$ cat src/rtl/apb_arbiter_pkg.sv
// kiscv_apb_pkg: shared types and constants for the two-master APB arbiter
package kiscv_apb_pkg;
  typedef enum logic [1:0] {ST_IDLE, ST_SETUP, ST_ACCESS, ST_DONE} apb_arb_state_t;
  typedef logic mst_idx_t;
  localparam int APB_STB_WIDTH = 4;
endpackage

$ cat src/rtl/apb_arbiter_if.sv
// apb_arbiter_if: one APB port; the requester uses master, the responder uses slave
interface apb_arbiter_if
  import kiscv_apb_pkg::*;
#(
  parameter int ADDR_WIDTH = 32,
  parameter int DATA_WIDTH = 32
);
  logic [ADDR_WIDTH-1:0] paddr;
  logic [DATA_WIDTH-1:0] pdata;
  logic [APB_STB_WIDTH-1:0] pstb;
  logic psel;
  logic penable;
  logic pwrite;
  logic [DATA_WIDTH-1:0] prdata;
  logic pready;
  logic perr;
  modport master (output paddr, pdata, pstb, psel, penable, pwrite, input prdata, pready, perr);
  modport slave (input paddr, pdata, pstb, psel, penable, pwrite, output prdata, pready, perr);
endinterface

$ cat src/rtl/apb_arbiter_rr_pick2.sv
// rr_pick2: combinational two-way round-robin picker; on a tie the master other than last wins
module rr_pick2
  import kiscv_apb_pkg::*;
(
  input  logic [1:0] req_i,
  input  mst_idx_t   last_i,
  output logic       gnt_valid_o,
  output mst_idx_t   gnt_idx_o
);
  assign gnt_valid_o = |req_i;
  assign gnt_idx_o = (&req_i) ? ~last_i : req_i[1];
endmodule

$ cat src/rtl/apb_arbiter.sv
// apb_arbiter: shares one downstream APB slave between two masters, one captured transfer per grant
// Optional ACCESS-phase watchdog enabled by defining APB_ARB_TIMEOUT_EN
module apb_arbiter
  import kiscv_apb_pkg::*;
#(
  parameter int ADDR_WIDTH = 32,
  parameter int DATA_WIDTH = 32,
  parameter int TIMEOUT_CYCLES = 16
) (
  input logic clk,
  input logic rts_n,
  apb_arbiter_if.slave m0,
  apb_arbiter_if.slave m1,
  apb_arbiter_if.master apb
);
  apb_arb_state_t state_q, state_d;
  mst_idx_t gnt_q, gnt_d, last_q, last_d, pick_idx;
  logic pick_valid, timeout, g_psel, g_penable, done0, done1;
  logic [ADDR_WIDTH-1:0] paddr_q, paddr_d;
  logic [DATA_WIDTH-1:0] pdata_q, pdata_d, prdata_q, prdata_d;
  logic [APB_STB_WIDTH-1:0] pstb_q, pstb_d;
  logic pwrite_q, pwrite_d, psel_q, psel_d, penable_q, penable_d, perr_q, perr_d;

  rr_pick2 u_pick (
    .req_i      ({m1.psel, m0.psel}),
    .last_i     (last_q),
    .gnt_valid_o(pick_valid),
    .gnt_idx_o  (pick_idx)
  );

`ifdef APB_ARB_TIMEOUT_EN
  localparam int CNT_W = $clog2(TIMEOUT_CYCLES + 1);
  logic [CNT_W-1:0] cnt_q, cnt_d;
  assign cnt_d = state_q == ST_ACCESS ? cnt_q + 1'b1 : '0;
  assign timeout = state_q == ST_ACCESS && cnt_q == CNT_W'(TIMEOUT_CYCLES - 1);
  always_ff @(posedge clk or negedge rts_n) begin
    if (!rts_n) cnt_q <= '0;
    else cnt_q <= cnt_d;
  end
`else
  assign timeout = 1'b0;
`endif

  assign g_psel = gnt_q ? m1.psel : m0.psel;
  assign g_penable = gnt_q ? m1.penable : m0.penable;

  always_comb begin
    state_d = state_q;
    gnt_d = gnt_q;
    last_d = last_q;
    paddr_d = paddr_q;
    pdata_d = pdata_q;
    pstb_d = pstb_q;
    pwrite_d = pwrite_q;
    psel_d = psel_q;
    penable_d = penable_q;
    prdata_d = prdata_q;
    perr_d = perr_q;
    case (state_q)
      ST_IDLE: if (pick_valid) begin
        state_d = ST_SETUP;
        gnt_d = pick_idx;
        paddr_d = pick_idx ? m1.paddr : m0.paddr;
        pdata_d = pick_idx ? m1.pdata : m0.pdata;
        pstb_d = pick_idx ? m1.pstb : m0.pstb;
        pwrite_d = pick_idx ? m1.pwrite : m0.pwrite;
        psel_d = 1'b1;
      end
      ST_SETUP: begin
        state_d = ST_ACCESS;
        penable_d = 1'b1;
      end
      ST_ACCESS: if (apb.pready || timeout) begin
        state_d = ST_DONE;
        psel_d = 1'b0;
        penable_d = 1'b0;
        prdata_d = apb.pready ? apb.prdata : '0;
        perr_d = apb.pready ? apb.perr : 1'b1;
      end
      ST_DONE: if (g_penable || !g_psel) begin
        state_d = ST_IDLE;
        last_d = gnt_q;
      end
      default: state_d = ST_IDLE;
    endcase
  end

  always_ff @(posedge clk or negedge rts_n) begin
    if (!rts_n) begin
      state_q <= ST_IDLE;
      gnt_q <= 1'b0;
      last_q <= 1'b1;
      paddr_q <= '0;
      pdata_q <= '0;
      pstb_q <= '0;
      pwrite_q <= 1'b0;
      psel_q <= 1'b0;
      penable_q <= 1'b0;
      prdata_q <= '0;
      perr_q <= 1'b0;
    end else begin
      state_q <= state_d;
      gnt_q <= gnt_d;
      last_q <= last_d;
      paddr_q <= paddr_d;
      pdata_q <= pdata_d;
      pstb_q <= pstb_d;
      pwrite_q <= pwrite_d;
      psel_q <= psel_d;
      penable_q <= penable_d;
      prdata_q <= prdata_d;
      perr_q <= perr_d;
    end
  end

  assign apb.paddr = paddr_q;
  assign apb.pdata = pdata_q;
  assign apb.pstb = pstb_q;
  assign apb.pwrite = pwrite_q;
  assign apb.psel = psel_q;
  assign apb.penable = penable_q;

  // responses are visible only to the granted master, and only in DONE
  assign done0 = state_q == ST_DONE && gnt_q == 1'b0;
  assign done1 = state_q == ST_DONE && gnt_q == 1'b1;
  assign m0.pready = done0 && m0.penable;
  assign m0.prdata = done0 ? prdata_q : '0;
  assign m0.perr = done0 && perr_q;
  assign m1.pready = done1 && m1.penable;
  assign m1.prdata = done1 ? prdata_q : '0;
  assign m1.perr = done1 && perr_q;
endmodule

$ cat src/flat_wrapper.sv
// flat-port wrapper written by rule: the top's interface ports become plain ports
module apb_arbiter_flat import kiscv_apb_pkg::*;
#(
  parameter int ADDR_WIDTH = 32,
  parameter int DATA_WIDTH = 32,
  parameter int TIMEOUT_CYCLES = 16
)
  (clk, rts_n, m0_paddr, m0_pdata, m0_pstb, m0_psel, m0_penable, m0_pwrite, m0_prdata, m0_pready, m0_perr, m1_paddr, m1_pdata, m1_pstb, m1_psel, m1_penable, m1_pwrite, m1_prdata, m1_pready, m1_perr, apb_paddr, apb_pdata, apb_pstb, apb_psel, apb_penable, apb_pwrite, apb_prdata, apb_pready, apb_perr);
  apb_arbiter_if #(.ADDR_WIDTH(ADDR_WIDTH), .DATA_WIDTH(DATA_WIDTH)) m0_i ();
  apb_arbiter_if #(.ADDR_WIDTH(ADDR_WIDTH), .DATA_WIDTH(DATA_WIDTH)) m1_i ();
  apb_arbiter_if #(.ADDR_WIDTH(ADDR_WIDTH), .DATA_WIDTH(DATA_WIDTH)) apb_i ();
  input logic clk;
  input logic rts_n;
  input wire logic [$bits(m0_i.paddr)-1:0] m0_paddr;
  input wire logic [$bits(m0_i.pdata)-1:0] m0_pdata;
  input wire logic [$bits(m0_i.pstb)-1:0] m0_pstb;
  input wire logic [$bits(m0_i.psel)-1:0] m0_psel;
  input wire logic [$bits(m0_i.penable)-1:0] m0_penable;
  input wire logic [$bits(m0_i.pwrite)-1:0] m0_pwrite;
  output wire logic [$bits(m0_i.prdata)-1:0] m0_prdata;
  output wire logic [$bits(m0_i.pready)-1:0] m0_pready;
  output wire logic [$bits(m0_i.perr)-1:0] m0_perr;
  input wire logic [$bits(m1_i.paddr)-1:0] m1_paddr;
  input wire logic [$bits(m1_i.pdata)-1:0] m1_pdata;
  input wire logic [$bits(m1_i.pstb)-1:0] m1_pstb;
  input wire logic [$bits(m1_i.psel)-1:0] m1_psel;
  input wire logic [$bits(m1_i.penable)-1:0] m1_penable;
  input wire logic [$bits(m1_i.pwrite)-1:0] m1_pwrite;
  output wire logic [$bits(m1_i.prdata)-1:0] m1_prdata;
  output wire logic [$bits(m1_i.pready)-1:0] m1_pready;
  output wire logic [$bits(m1_i.perr)-1:0] m1_perr;
  output wire logic [$bits(apb_i.paddr)-1:0] apb_paddr;
  output wire logic [$bits(apb_i.pdata)-1:0] apb_pdata;
  output wire logic [$bits(apb_i.pstb)-1:0] apb_pstb;
  output wire logic [$bits(apb_i.psel)-1:0] apb_psel;
  output wire logic [$bits(apb_i.penable)-1:0] apb_penable;
  output wire logic [$bits(apb_i.pwrite)-1:0] apb_pwrite;
  input wire logic [$bits(apb_i.prdata)-1:0] apb_prdata;
  input wire logic [$bits(apb_i.pready)-1:0] apb_pready;
  input wire logic [$bits(apb_i.perr)-1:0] apb_perr;
  assign m0_i.paddr = m0_paddr;
  assign m0_i.pdata = m0_pdata;
  assign m0_i.pstb = m0_pstb;
  assign m0_i.psel = m0_psel;
  assign m0_i.penable = m0_penable;
  assign m0_i.pwrite = m0_pwrite;
  assign m0_prdata = m0_i.prdata;
  assign m0_pready = m0_i.pready;
  assign m0_perr = m0_i.perr;
  assign m1_i.paddr = m1_paddr;
  assign m1_i.pdata = m1_pdata;
  assign m1_i.pstb = m1_pstb;
  assign m1_i.psel = m1_psel;
  assign m1_i.penable = m1_penable;
  assign m1_i.pwrite = m1_pwrite;
  assign m1_prdata = m1_i.prdata;
  assign m1_pready = m1_i.pready;
  assign m1_perr = m1_i.perr;
  assign apb_paddr = apb_i.paddr;
  assign apb_pdata = apb_i.pdata;
  assign apb_pstb = apb_i.pstb;
  assign apb_psel = apb_i.psel;
  assign apb_penable = apb_i.penable;
  assign apb_pwrite = apb_i.pwrite;
  assign apb_i.prdata = apb_prdata;
  assign apb_i.pready = apb_pready;
  assign apb_i.perr = apb_perr;
  apb_arbiter #(.ADDR_WIDTH(ADDR_WIDTH), .DATA_WIDTH(DATA_WIDTH), .TIMEOUT_CYCLES(TIMEOUT_CYCLES)) u_core (.clk(clk), .rts_n(rts_n), .m0(m0_i), .m1(m1_i), .apb(apb_i));
endmodule
$ cat config.mk
export PLATFORM = asap7
export DESIGN_NAME = apb_arbiter_flat
export DESIGN_NICKNAME = d
export VERILOG_FILES = /design/src/rtl/apb_arbiter_pkg.sv /design/src/rtl/apb_arbiter_if.sv /design/src/rtl/apb_arbiter_rr_pick2.sv /design/src/rtl/apb_arbiter.sv /design/src/flat_wrapper.sv
export SDC_FILE = /design/constraint.sdc
export NUM_CORES = 1
export LEC_CHECK = 0
export BUFFER_PORTS_ARGS = -buffer_cell BUFx2_ASAP7_75t_R
export CORE_MARGIN = 1.5
export CORE_UTILIZATION = 44
export CORNER = TC
export DETAILED_ROUTE_END_ITERATION = 8
export GPL_TIMING_DRIVEN = 0
export PLACE_DENSITY = 0.76
export SYNTH_ARGS = -nofsm -noshare
export SYNTH_HDL_FRONTEND = slang
export SYNTH_SLANG_ARGS = --single-unit
$ cat constraint.sdc
# times in ps, capacitances in fF
create_clock -name clk -period 250 [get_ports clk]
set_clock_uncertainty 15 [all_clocks]
set_input_delay 50 -clock clk [delete_from_list [all_inputs] [get_ports clk]]
set_output_delay 50 -clock clk [all_outputs]
set_load 0.5 [all_outputs]
==> implementation parameters, run 1 <==
Parameter                              Value

Synthesis
  Syn_area_per_cell    0.142 sq um
  Part of the Yosys area used for sequential elements    0.485
  Warnings, synthesis    1
  Synthesis-stage register bit count    108
  Synth unique cells    22
  Gate count of the mapped netlist    595
  Post-Synthesis Cell Area    84.4 sq um

Global routing
  Largest net degree at the start of global routing    44
  M4 Usage GRT    0.0724
  Global-route track usage on M2    0.225
  Wire length of the first global-routing pass    3960 microns
  GR Overflow Total    0
  Via count of the first global-routing pass    7,324
  Global Route Usage Sum    0.110
  M3 GRT Util    0.196
  Layer carrying the most global-route usage    M2

Timing
  Maximum clock rate    2.99 GHz
  Number of failing hold endpoints at the final stage    0
  Tightest slew margin relative to the limit    0.656
  Worst-Margin Slew    110 ps
  Setup WS post-layout    -84.3 ps
  Final critical path time including I/O delays and setup    334 ps
  Number of max-slew violations in the final report    0
  Worst-case hold slack    4.12 ps
  Setup-failing EPs final    171
  Final period util    1.34
  Unrepaired setup endpoints after global routing    true

Min path
  Hold endpoint    u_core.prdata_q[10]$_DFFE_PN0P_
  Startpoint of the worst hold path    apb_prdata[10]
  Tightest Hold Check Type    in2reg
  Hold Path Depth    3

Finish
  Non-Filler Instances    1,249
  Total number of nets in the final design    1,323
  Multi-input gate area    37.3 sq um
  Commonest cells after routing, fill and taps aside    BUFx2 (357), DFFASRHQNx1 (108), TIEHIx1 (108)
  Fraction of layout cells with a size suffix above 1    0.570
  Layout Utilization    0.715
  Antenna cell count    0
  Most common cell after layout, fill and taps aside    BUFx2
  Synthesis-to-finish area growth    58.0%
  Total of fill cells in the finished design    962
  Storage cell area    40.9 sq um

Placed design
  DP HPWL    1990 microns
  Final RePlAce weighted congestion    0.567
  Number of I/O port buffers    316
  Placed cells    1,120

Worst setup path
  Critical path capture point type    output port
  Maximum fanout encountered on the critical timing path    10
  Reg-to-reg critical path startpoint    u_core.state_q[0]$_DFFE_PN0P_
  Cell repeated most along the worst path    NOR2x1
  Setup slack of the worst register-to-register path    -19 ps
  Number of buffer and inverter instances along the worst setup path    2
  Worst Setup Start Kind    flop
  Worst endpoint required time    185 ps
  Slowest Stage Delay on Critical Path    74 ps
  Worst setup path class    reg2out
  Depth of the worst register-to-register path    7
  Family of cells with the greatest summed delay on the critical path    flip-flops
  Arrival time at the worst endpoint    269 ps
  CP cell instances    NOR2x1 -> NAND2x2 -> BUFx6f -> NOR2x1 -> BUFx3
  Slowest cell on the critical path    DFFASRHQNx1
  Critical register-to-register path endpoint    u_core.apb.paddr[3]$_DFFE_PN0P_

Drt
  Drt initial violations    122
  Detail-routed via count per cell    6.23
  Amount of wire on M4 after detailed routing    450 microns
  Routed WL per cell    2.20 microns
  Number of design rule violations left after detail routing    0
  M2 Wirelength    911 microns
  Vias after detailed routing    7,782
  Final wirelength    2750 microns
  Detailed-routed wire length on M3    1180 microns
  Antenna viol nets, final    0
  Number of detailed-route iterations in the first pass    4

Clock network
  CTS H-tree depth    3
  Master cell of the clock root buffer    BUFx4
  Inserted Clock Buffers    9
  Reg clk slew, reported paths    29 ps
  Worst-skew pair later-pin latency    66 ps
  CTS max path bufs    2
  Number of clock sinks    108
  Clock tree from TritonCTS    built

Power and ir drop
  Lkg Pwr    112 nW
  Post-layout power    3.14 mW
  Highest ir drop seen on vdd    0.00674 V
  PD cells    23,500 nW/um^2

Floorplanning
  Floorplan die height    16.9 microns
  Effective utilization at floorplan    0.452
  Area of the die    284 sq um
  Horizontal extent of the die    16.9 microns
  Core box area    187 sq um
  # rows    50
  Top-level port count    317

Job
  Number of violations of the max-capacitance limit    0

Run status
  Result of the run    complete, but fails checks
  Violated checks    setup timing
## power breakdown
part | leakage [nW] | internal [mW] | switching (mW) | total, mW
registers | 19.6 | 0.903 | 0.177 | 1.08
clock network | 2.11 | 0.114 | 0.168 | 0.282
logic | 90.4 | 1.06 | 0.721 | 1.78
## cells in the mapped netlist
cell type      n  area (sq um)
DFFASRHQNx1  108          40.9
AO21x1       105          9.19
NOR2x1       102          8.92
INVx1         76          3.32
AND2x2        71          6.21
OA22x2        69          10.1
BUFx2         25          1.82
BUFx3         11         0.962
BUFx4f         8         0.933
OA21x2         4         0.408
OAI21x1        3         0.350
AND3x1         2         0.175
NAND2x1        2         0.175
AND2x4         1         0.146
AO32x1         1         0.117
AOI21x1        1         0.117
BUFx6f         1         0.146
OA211x2        1         0.117
OR2x2          1        0.0875
OR2x4          1         0.117
OR3x1          1        0.0875
TIEHIx1        1        0.0437
## worst reg2reg max path: stages, from the launching register on
cell and delay (ps):
DFFASRHQNx1 77, BUFx3 30, AND2x4 21, OAI21x1 15, BUFx6f 33, BUFx6f 27, AO21x1 16, OA22x2 22
## flip-flops by register name (all words and copies together), names as in the netlist, 2 cells and up
| register | cells |
|---|---|
| u_core.apb.pdata | 32 |
| u_core.state_q | 2 |
| u_core.apb.paddr | 32 |
| u_core.apb.pstb | 4 |
| u_core.prdata_q | 32 |
## layout make-up
type,count,area share
Buffer,44,0.0483
Tie cell,108,0.0354
Tap cell,100,0.0218
Multi-Input combinational cell,366,0.279
Sequential cell,108,0.307
Inverter,76,0.0250
Clock buffer,12,0.0110
Clock inverter,3,0.00175
Timing Repair Buffer,432,0.271
## timing repair
action                     4_1_cts  5_1_grt
hold endpoints to repair        58        9
setup endpoints to repair      152      174
resized for setup              111       59
pin swaps                       10       24
hold buffers                    55        9
gates cloned                    15        5
setup buffers                   22       10
## kinds of logic (layout without fill, tap and decap cells)
| kind of cell | after synthesis | after routing | share of synthesized area |
|---|---|---|---|
| buf+inv | 121 | 567 | 0.0851 |
| other cells | 1 | 108 | 0.000518 |
| simple gates | 181 | 181 | 0.189 |
| compound gates | 184 | 185 | 0.241 |
| flops | 108 | 108 | 0.485 |
## how the worst max path moves through the flow
stage,depth (start not counted),from,to,slack (ps)
2_1_floorplan,4,u_core.state_q[0]$_DFFE_PN0P_,m1_prdata[10],-2
3_3_place_gp,1,rts_n,u_core.last_q$_DFFE_PN1P_,-97
3_5_place_dp,5,u_core.state_q[0]$_DFFE_PN0P_,m0_prdata[23],-43
4_1_cts,5,u_core.state_q[0]$_DFFE_PN0P_,m0_prdata[30],-84
5_1_grt,5,u_core.state_q[0]$_DFFE_PN0P_,m0_prdata[15],-96
6_report,5,u_core.state_q[0]$_DFFE_PN0P_,m0_prdata[15],-84
## per-stage QoR
stage	worst slack, ps	area [sq um]	TNS [ps]
after floorplan	-2.08	89.4	-91.9
after global placement	-96.7	115	-4278
after detailed placement	-43.4	116	-3236
after CTS	-83.5	128	-6070
after global routing	-95.6	133	-7958
final	-84.3	133	-6577
## per-layer routing
layer  vias to the layer above  share of wire
M3                         668           0.43
M2                        4027           0.33
M5                           0          0.074
M1                        2918              -
M4                         169           0.16
M6                           0              0
M7                           -              0
(Power assumes the default switching activity.)
==> inputs of run 2 (changes only) <==
--- a/config.mk
+++ b/config.mk
@@ -10,7 +10,6 @@
 export CORE_UTILIZATION = 44
 export CORNER = TC
 export DETAILED_ROUTE_END_ITERATION = 8
-export GPL_TIMING_DRIVEN = 0
 export PLACE_DENSITY = 0.76
 export SYNTH_ARGS = -nofsm -noshare
 export SYNTH_HDL_FRONTEND = slang
==> implementation parameters, run 2 (same netlist as run 1, synthesis figures left out) <==
Parameter                              Value

Run status
  Result of the run    complete, but fails checks
  Violated checks    setup timing

Clock network
  Clock tree from TritonCTS    built
  Number of clock sinks    108
  CTS max path bufs    2
  Master cell of the clock root buffer    BUFx4
  CTS H-tree depth    3
  Worst-skew pair later-pin latency    67 ps
  Inserted Clock Buffers    9
  Reg clk slew, reported paths    33 ps

Floorplanning
  Effective utilization at floorplan    0.452
  Floorplan die height    16.9 microns
  Core box area    187 sq um
  Area of the die    284 sq um
  Horizontal extent of the die    16.9 microns
  Top-level port count    317
  # rows    50

Timing
  Final period util    1.33
  Number of max-slew violations in the final report    0
  Setup WS post-layout    -82.8 ps
  Maximum clock rate    3.01 GHz
  Tightest slew margin relative to the limit    0.607
  Number of failing hold endpoints at the final stage    0
  Setup-failing EPs final    140
  Worst-Margin Slew    126 ps
  Unrepaired setup endpoints after global routing    true
  Total Negative Setup Slacks    -6610 ps
  Final critical path time including I/O delays and setup    333 ps

Power and ir drop
  Share of total power in sequential cells    0.355
  Post-layout power    3.06 mW
  Clock power share    0.097
  Combinational Power Share    0.548
  Lkg Pwr    109 nW
  Switching portion of total power    0.354
  Internal    1.98 mW
  Highest ir drop seen on vdd    0.00619 V
  Net Switching    1.08 mW
  PD cells    22,800 nW/um^2

Drt
  Detailed-routed wire length on M3    1250 microns
  Number of detailed-route iterations in the first pass    4
  Detail-routed via count per cell    6.36
  Drt initial violations    200
  Number of design rule violations left after detail routing    0
  Final wirelength    2830 microns
  Antenna viol nets, final    0
  Amount of wire on M4 after detailed routing    481 microns
  Routed WL per cell    2.20 microns
  M2 Wirelength    886 microns
  Vias after detailed routing    8,183

Worst setup path
  Critical path capture point type    output port
  Maximum fanout encountered on the critical timing path    6
  Worst setup path class    reg2out
  Slowest Stage Delay on Critical Path    75 ps
  CP cell instances    NOR2x1 -> NAND2x2 -> BUFx6f -> NOR2x1 -> BUFx3
  Slowest cell on the critical path    DFFASRHQNx1
  Reg-to-reg critical path startpoint    u_core.state_q[1]$_DFFE_PN0P_
  Critical path launch point    u_core.state_q[1]$_DFFE_PN0P_
  Worst Setup Start Kind    flop
  Worst endpoint required time    185 ps
  Cell repeated most along the worst path    NOR2x1
  Arrival time at the worst endpoint    268 ps

Finish
  Storage cell area    40.9 sq um
  Total number of nets in the final design    1,359
  Multi-input gate area    37.8 sq um
  Most common cell after layout, fill and taps aside    BUFx2
  Fraction of layout cells with a size suffix above 1    0.591
  Total of fill cells in the finished design    887
  Antenna cell count    0
  Commonest cells after routing, fill and taps aside    BUFx2 (381), DFFASRHQNx1 (108), TIEHIx1 (108)
  Synthesis-to-finish area growth    58.8%

Global routing
  Wire length of the first global-routing pass    3780 microns
  Largest net degree at the start of global routing    52
  Via count of the first global-routing pass    7,109
  Global Route Usage Sum    0.104
  GR Overflow Total    0

Placed design
  DP HPWL    1830 microns
  Placement Setup Slack    -9.80 ps
  Final RePlAce weighted congestion    0.563
  Number of I/O port buffers    316

Min path
  Startpoint of the worst hold path    m0_pdata[17]
  Tightest Hold Check Type    in2reg

Job
  Number of violations of the max-capacitance limit    0
==> run 2: timing repair <==
item | in CTS | in global routing
endpoints found under the setup margin | 107 | 165
resized for setup | 87 | 72
setup buffers | 4 | 14
hold endpoints to repair | 141 | 55
hold buffers | 58 | 76
pin swaps | 3 | 19
cloned | 4 | 16
==> run 2: worst max-delay path, delay by kind of cell (launching register included) <==
kind / cells / cell delay, ps
buf+inv: 2 / 53
simple gates: 3 / 69
flops: 1 / 75
==> run 2: metal layers <==
layer	part of all wire	GRT usage
M3	0.44	0.177
M5	0.074	0.0580
M2	0.31	0.211
M7	0	0
M6	0	0
M4	0.17	0.0728
==> run 2: metrics by stage <==
step | instance area (sq um) | hold slack (ps) | cells | utilization
after floorplan | 89.4 | 8.33 | 702 | -
after CTS | 123 | 0.00348 | 1182 | 0.660
after global placement | 115 | 30.0 | 1100 | 0.614
final | 134 | 3.28 | 1286 | 0.719
after detailed placement | 115 | 30.3 | 1100 | 0.614
after global routing | 134 | -0.283 | 1286 | 0.719
==> run 2: cell type report <==
cell class | instances | area share
Tie cell | 108 | 0.0352
Tap cell | 100 | 0.0217
Sequential cell | 108 | 0.305
Multi-Input combinational cell | 366 | 0.282
Inverter | 76 | 0.0249
Clock inverter | 5 | 0.00381
Timing Repair Buffer | 512 | 0.317
Clock buffer | 11 | 0.00989
==> run 2: worst paths after layout <==
check                                                   endpoint  slack, ps  cells past startpoint
worst max-delay path                               m0_prdata[31]        -83                      5
worst min-delay path            u_core.apb.pdata[17]$_DFFE_PN0P_          3                      3
worst max register to register  u_core.apb.pdata[15]$_DFFE_PN0P_        -35                      8
worst min register to register       u_core.apb.psel$_DFFE_PN0P_         40                      1
max in group asynchronous       u_core.apb.paddr[16]$_DFFE_PN0P_        160                      4
min in group asynchronous            u_core.apb.psel$_DFFE_PN0P_          6                      4
==> run 2: power groups by stage <==
stage          logic (mW)  clock network (mW)  registers, mW
3_5_place_dp         1.37                   0           1.09
3_3_place_gp         1.37                   0           1.09
4_1_cts              1.48               0.296           1.07
5_1_grt              1.76               0.311           1.10
6_report             1.68               0.296           1.09
2_1_floorplan       0.953                   0           1.07
==> inputs of run 3 (changes only) <==
--- a/config.mk
+++ b/config.mk
@@ -5,12 +5,12 @@
 export SDC_FILE = /design/constraint.sdc
 export NUM_CORES = 1
 export LEC_CHECK = 0
-export BUFFER_PORTS_ARGS = -buffer_cell BUFx2_ASAP7_75t_R
 export CORE_MARGIN = 1.5
-export CORE_UTILIZATION = 44
+export CORE_UTILIZATION = 57
 export CORNER = TC
 export DETAILED_ROUTE_END_ITERATION = 8
-export PLACE_DENSITY = 0.76
+export DONT_BUFFER_PORTS = 1
+export PLACE_DENSITY = 0.75
 export SYNTH_ARGS = -nofsm -noshare
 export SYNTH_HDL_FRONTEND = slang
 export SYNTH_SLANG_ARGS = --single-unit
==> implementation parameters, run 3 (same netlist as run 1, synthesis figures left out) <==
Parameter                              Value

Clock network
  CTS H-tree depth    3
  Reg clk slew, reported paths    29 ps
  Master cell of the clock root buffer    BUFx4
  Clock tree from TritonCTS    built
  Inserted Clock Buffers    9
  Worst-skew pair later-pin latency    66 ps
  CTS max path bufs    2
  Number of clock sinks    108

Min path
  Tightest Hold Check Type    in2async

Worst setup path
  Setup slack of the worst register-to-register path    -16 ps
  CP cell instances    OR3x2 -> BUFx6f -> NOR2x1
  Slowest cell on the critical path    DFFASRHQNx1
  Critical path launch point    u_core.state_q[0]$_DFFE_PN0P_
  Maximum fanout encountered on the critical timing path    8
  Critical path destination    m1_prdata[20]
  Worst setup path class    reg2out
  Number of cells on the critical path    3
  Critical path capture point type    output port
  Number of buffer and inverter instances along the worst setup path    1
  Reg-to-reg critical path startpoint    u_core.state_q[0]$_DFFE_PN0P_
  Critical register-to-register path endpoint    u_core.apb.pdata[12]$_DFFE_PN0P_
  Depth of the worst register-to-register path    7
  Family of cells with the greatest summed delay on the critical path    flip-flops
  Worst endpoint required time    185 ps
  Worst Setup Start Kind    flop
  Arrival time at the worst endpoint    243 ps
  Slowest Stage Delay on Critical Path    77 ps

Drt
  Vias after detailed routing    7,312
  Amount of wire on M4 after detailed routing    447 microns
  Number of design rule violations left after detail routing    0
  M2 Wirelength    749 microns
  Routed WL per cell    2.49 microns
  Final wirelength    2590 microns
  Drt initial violations    299
  Detail-routed via count per cell    7.02
  Detailed-routed wire length on M3    1190 microns
  Antenna viol nets, final    0
  Number of detailed-route iterations in the first pass    4

Floorplanning
  Core box area    144 sq um
  Top-level port count    317
  Floorplan die height    15.2 microns
  # rows    44
  Effective utilization at floorplan    0.585
  Area of the die    230 sq um
  Horizontal extent of the die    15.2 microns

Timing
  Number of max-slew violations in the final report    0
  Final period util    1.23
  Total Negative Setup Slacks    -4462 ps
  Tightest slew margin relative to the limit    0.278
  Worst-Margin Slew    231 ps
  Worst-case hold slack    -2.49 ps
  Maximum clock rate    3.25 GHz
  Setup-failing EPs final    140
  Number of failing hold endpoints at the final stage    2
  Unrepaired setup endpoints after global routing    true
  Setup WS post-layout    -57.6 ps
  Final critical path time including I/O delays and setup    308 ps

Power and ir drop
  Clock power share    0.106
  Combinational Power Share    0.493
  PD cells    23,600 nW/um^2
  Switching portion of total power    0.359
  Highest ir drop seen on vdd    0.00704 V
  Net Switching    965 uW
  Internal    1.72 mW
  Lkg Pwr    81.9 nW
  Share of total power in sequential cells    0.402

Global routing
  Via count of the first global-routing pass    6,363
  Wire length of the first global-routing pass    3390 microns
  Largest net degree at the start of global routing    109
  Global Route Usage Sum    0.115
  GR Overflow Total    0

Placed design
  DP HPWL    1630 microns
  Post-DP Area    90.6 sq um
  Placed cells    765
  Final RePlAce weighted congestion    0.578
  Number of I/O port buffers    0

Job
  Number of violations of the max-capacitance limit    0

Run status
  Violated checks    hold timing, setup timing
  Result of the run    complete, but fails checks

Finish
  Most common cell after layout, fill and taps aside    BUFx2
  Final std cell area, no fill    114 sq um
  Non-Filler Instances    1,041
  Synthesis-to-finish area growth    35.0%
  Fraction of layout cells with a size suffix above 1    0.474
  Antenna cell count    0
  Commonest cells after routing, fill and taps aside    BUFx2 (236), DFFASRHQNx1 (108), TIEHIx1 (108)
  Total number of nets in the final design    1,126
  Total of fill cells in the finished design    582
==> run 3: worst min path at each step <==
stage | end | slack (ps)
after floorplan | u_core.last_q$_DFFE_PN1P_ | 8
after global routing | u_core.prdata_q[10]$_DFFE_PN0P_ | 0.05
after CTS | u_core.apb.pwrite$_DFFE_PN0P_ | -11
after detailed placement | u_core.apb.paddr[21]$_DFFE_PN0P_ | 17
final | u_core.apb.paddr[21]$_DFFE_PN0P_ | -2
after global placement | u_core.apb.paddr[21]$_DFFE_PN0P_ | 16
==> run 3: area by class of cell <==
cell class / count / area [sq um] / area share
clock buffer: 14 / 1.62 / 0.0142
sequential: 108 / 40.9 / 0.359
clock inverter: 2 / 0.190 / 0.00166
tie: 108 / 4.72 / 0.0414
timing repair buffer: 280 / 23.9 / 0.210
inverter: 76 / 3.32 / 0.0292
multi-input combinational: 365 / 36.8 / 0.322
tap: 88 / 2.57 / 0.0225
==> run 3: what timing repair did <==
action	in CTS	in global routing
cloned	2	11
setup buffers	6	8
hold buffers	158	77
setup endpoints to repair	87	140
pin swaps	4	24
hold endpoints to repair	211	83
==> run 3: power by group through the flow <==
stage,sequential (mW),clock (mW),combinational [mW]
after detailed placement,1.09,0,1.07
after global placement,1.09,0,1.05
final,1.08,0.284,1.32
after floorplan,1.07,0,0.953
after global routing,1.09,0.297,1.38
after CTS,1.07,0.284,1.15
==> run 3: routing by layer <==
metal  part of all wire  GRT usage  vias up
M1                    -          -     2523
M2                 0.29      0.236     3659
M3                 0.46      0.215      931
M4                 0.17     0.0579      199
M5                0.079     0.0609        0
M6                    0          0        0
M7                    0          0        -
==> run 3: stage by stage <==
| step | setup slack (ps) | util | power [mW] | hold slack (ps) |
|---|---|---|---|---|
| floorplan | -2.08 | - | 2.03 | 8.33 |
| global placement | 5.37 | 0.627 | 2.14 | 16.3 |
| detailed placement | -0.392 | 0.627 | 2.16 | 16.7 |
| CTS | -55.9 | 0.725 | 2.51 | -11.5 |
| global route | -66.7 | 0.790 | 2.77 | 0.0547 |
| finish | -57.6 | 0.790 | 2.69 | -2.49 |
==> run 3: worst min-delay path: stages <==
cell,delay (ps)
BUFx2,13
BUFx2,16
BUFx8,37
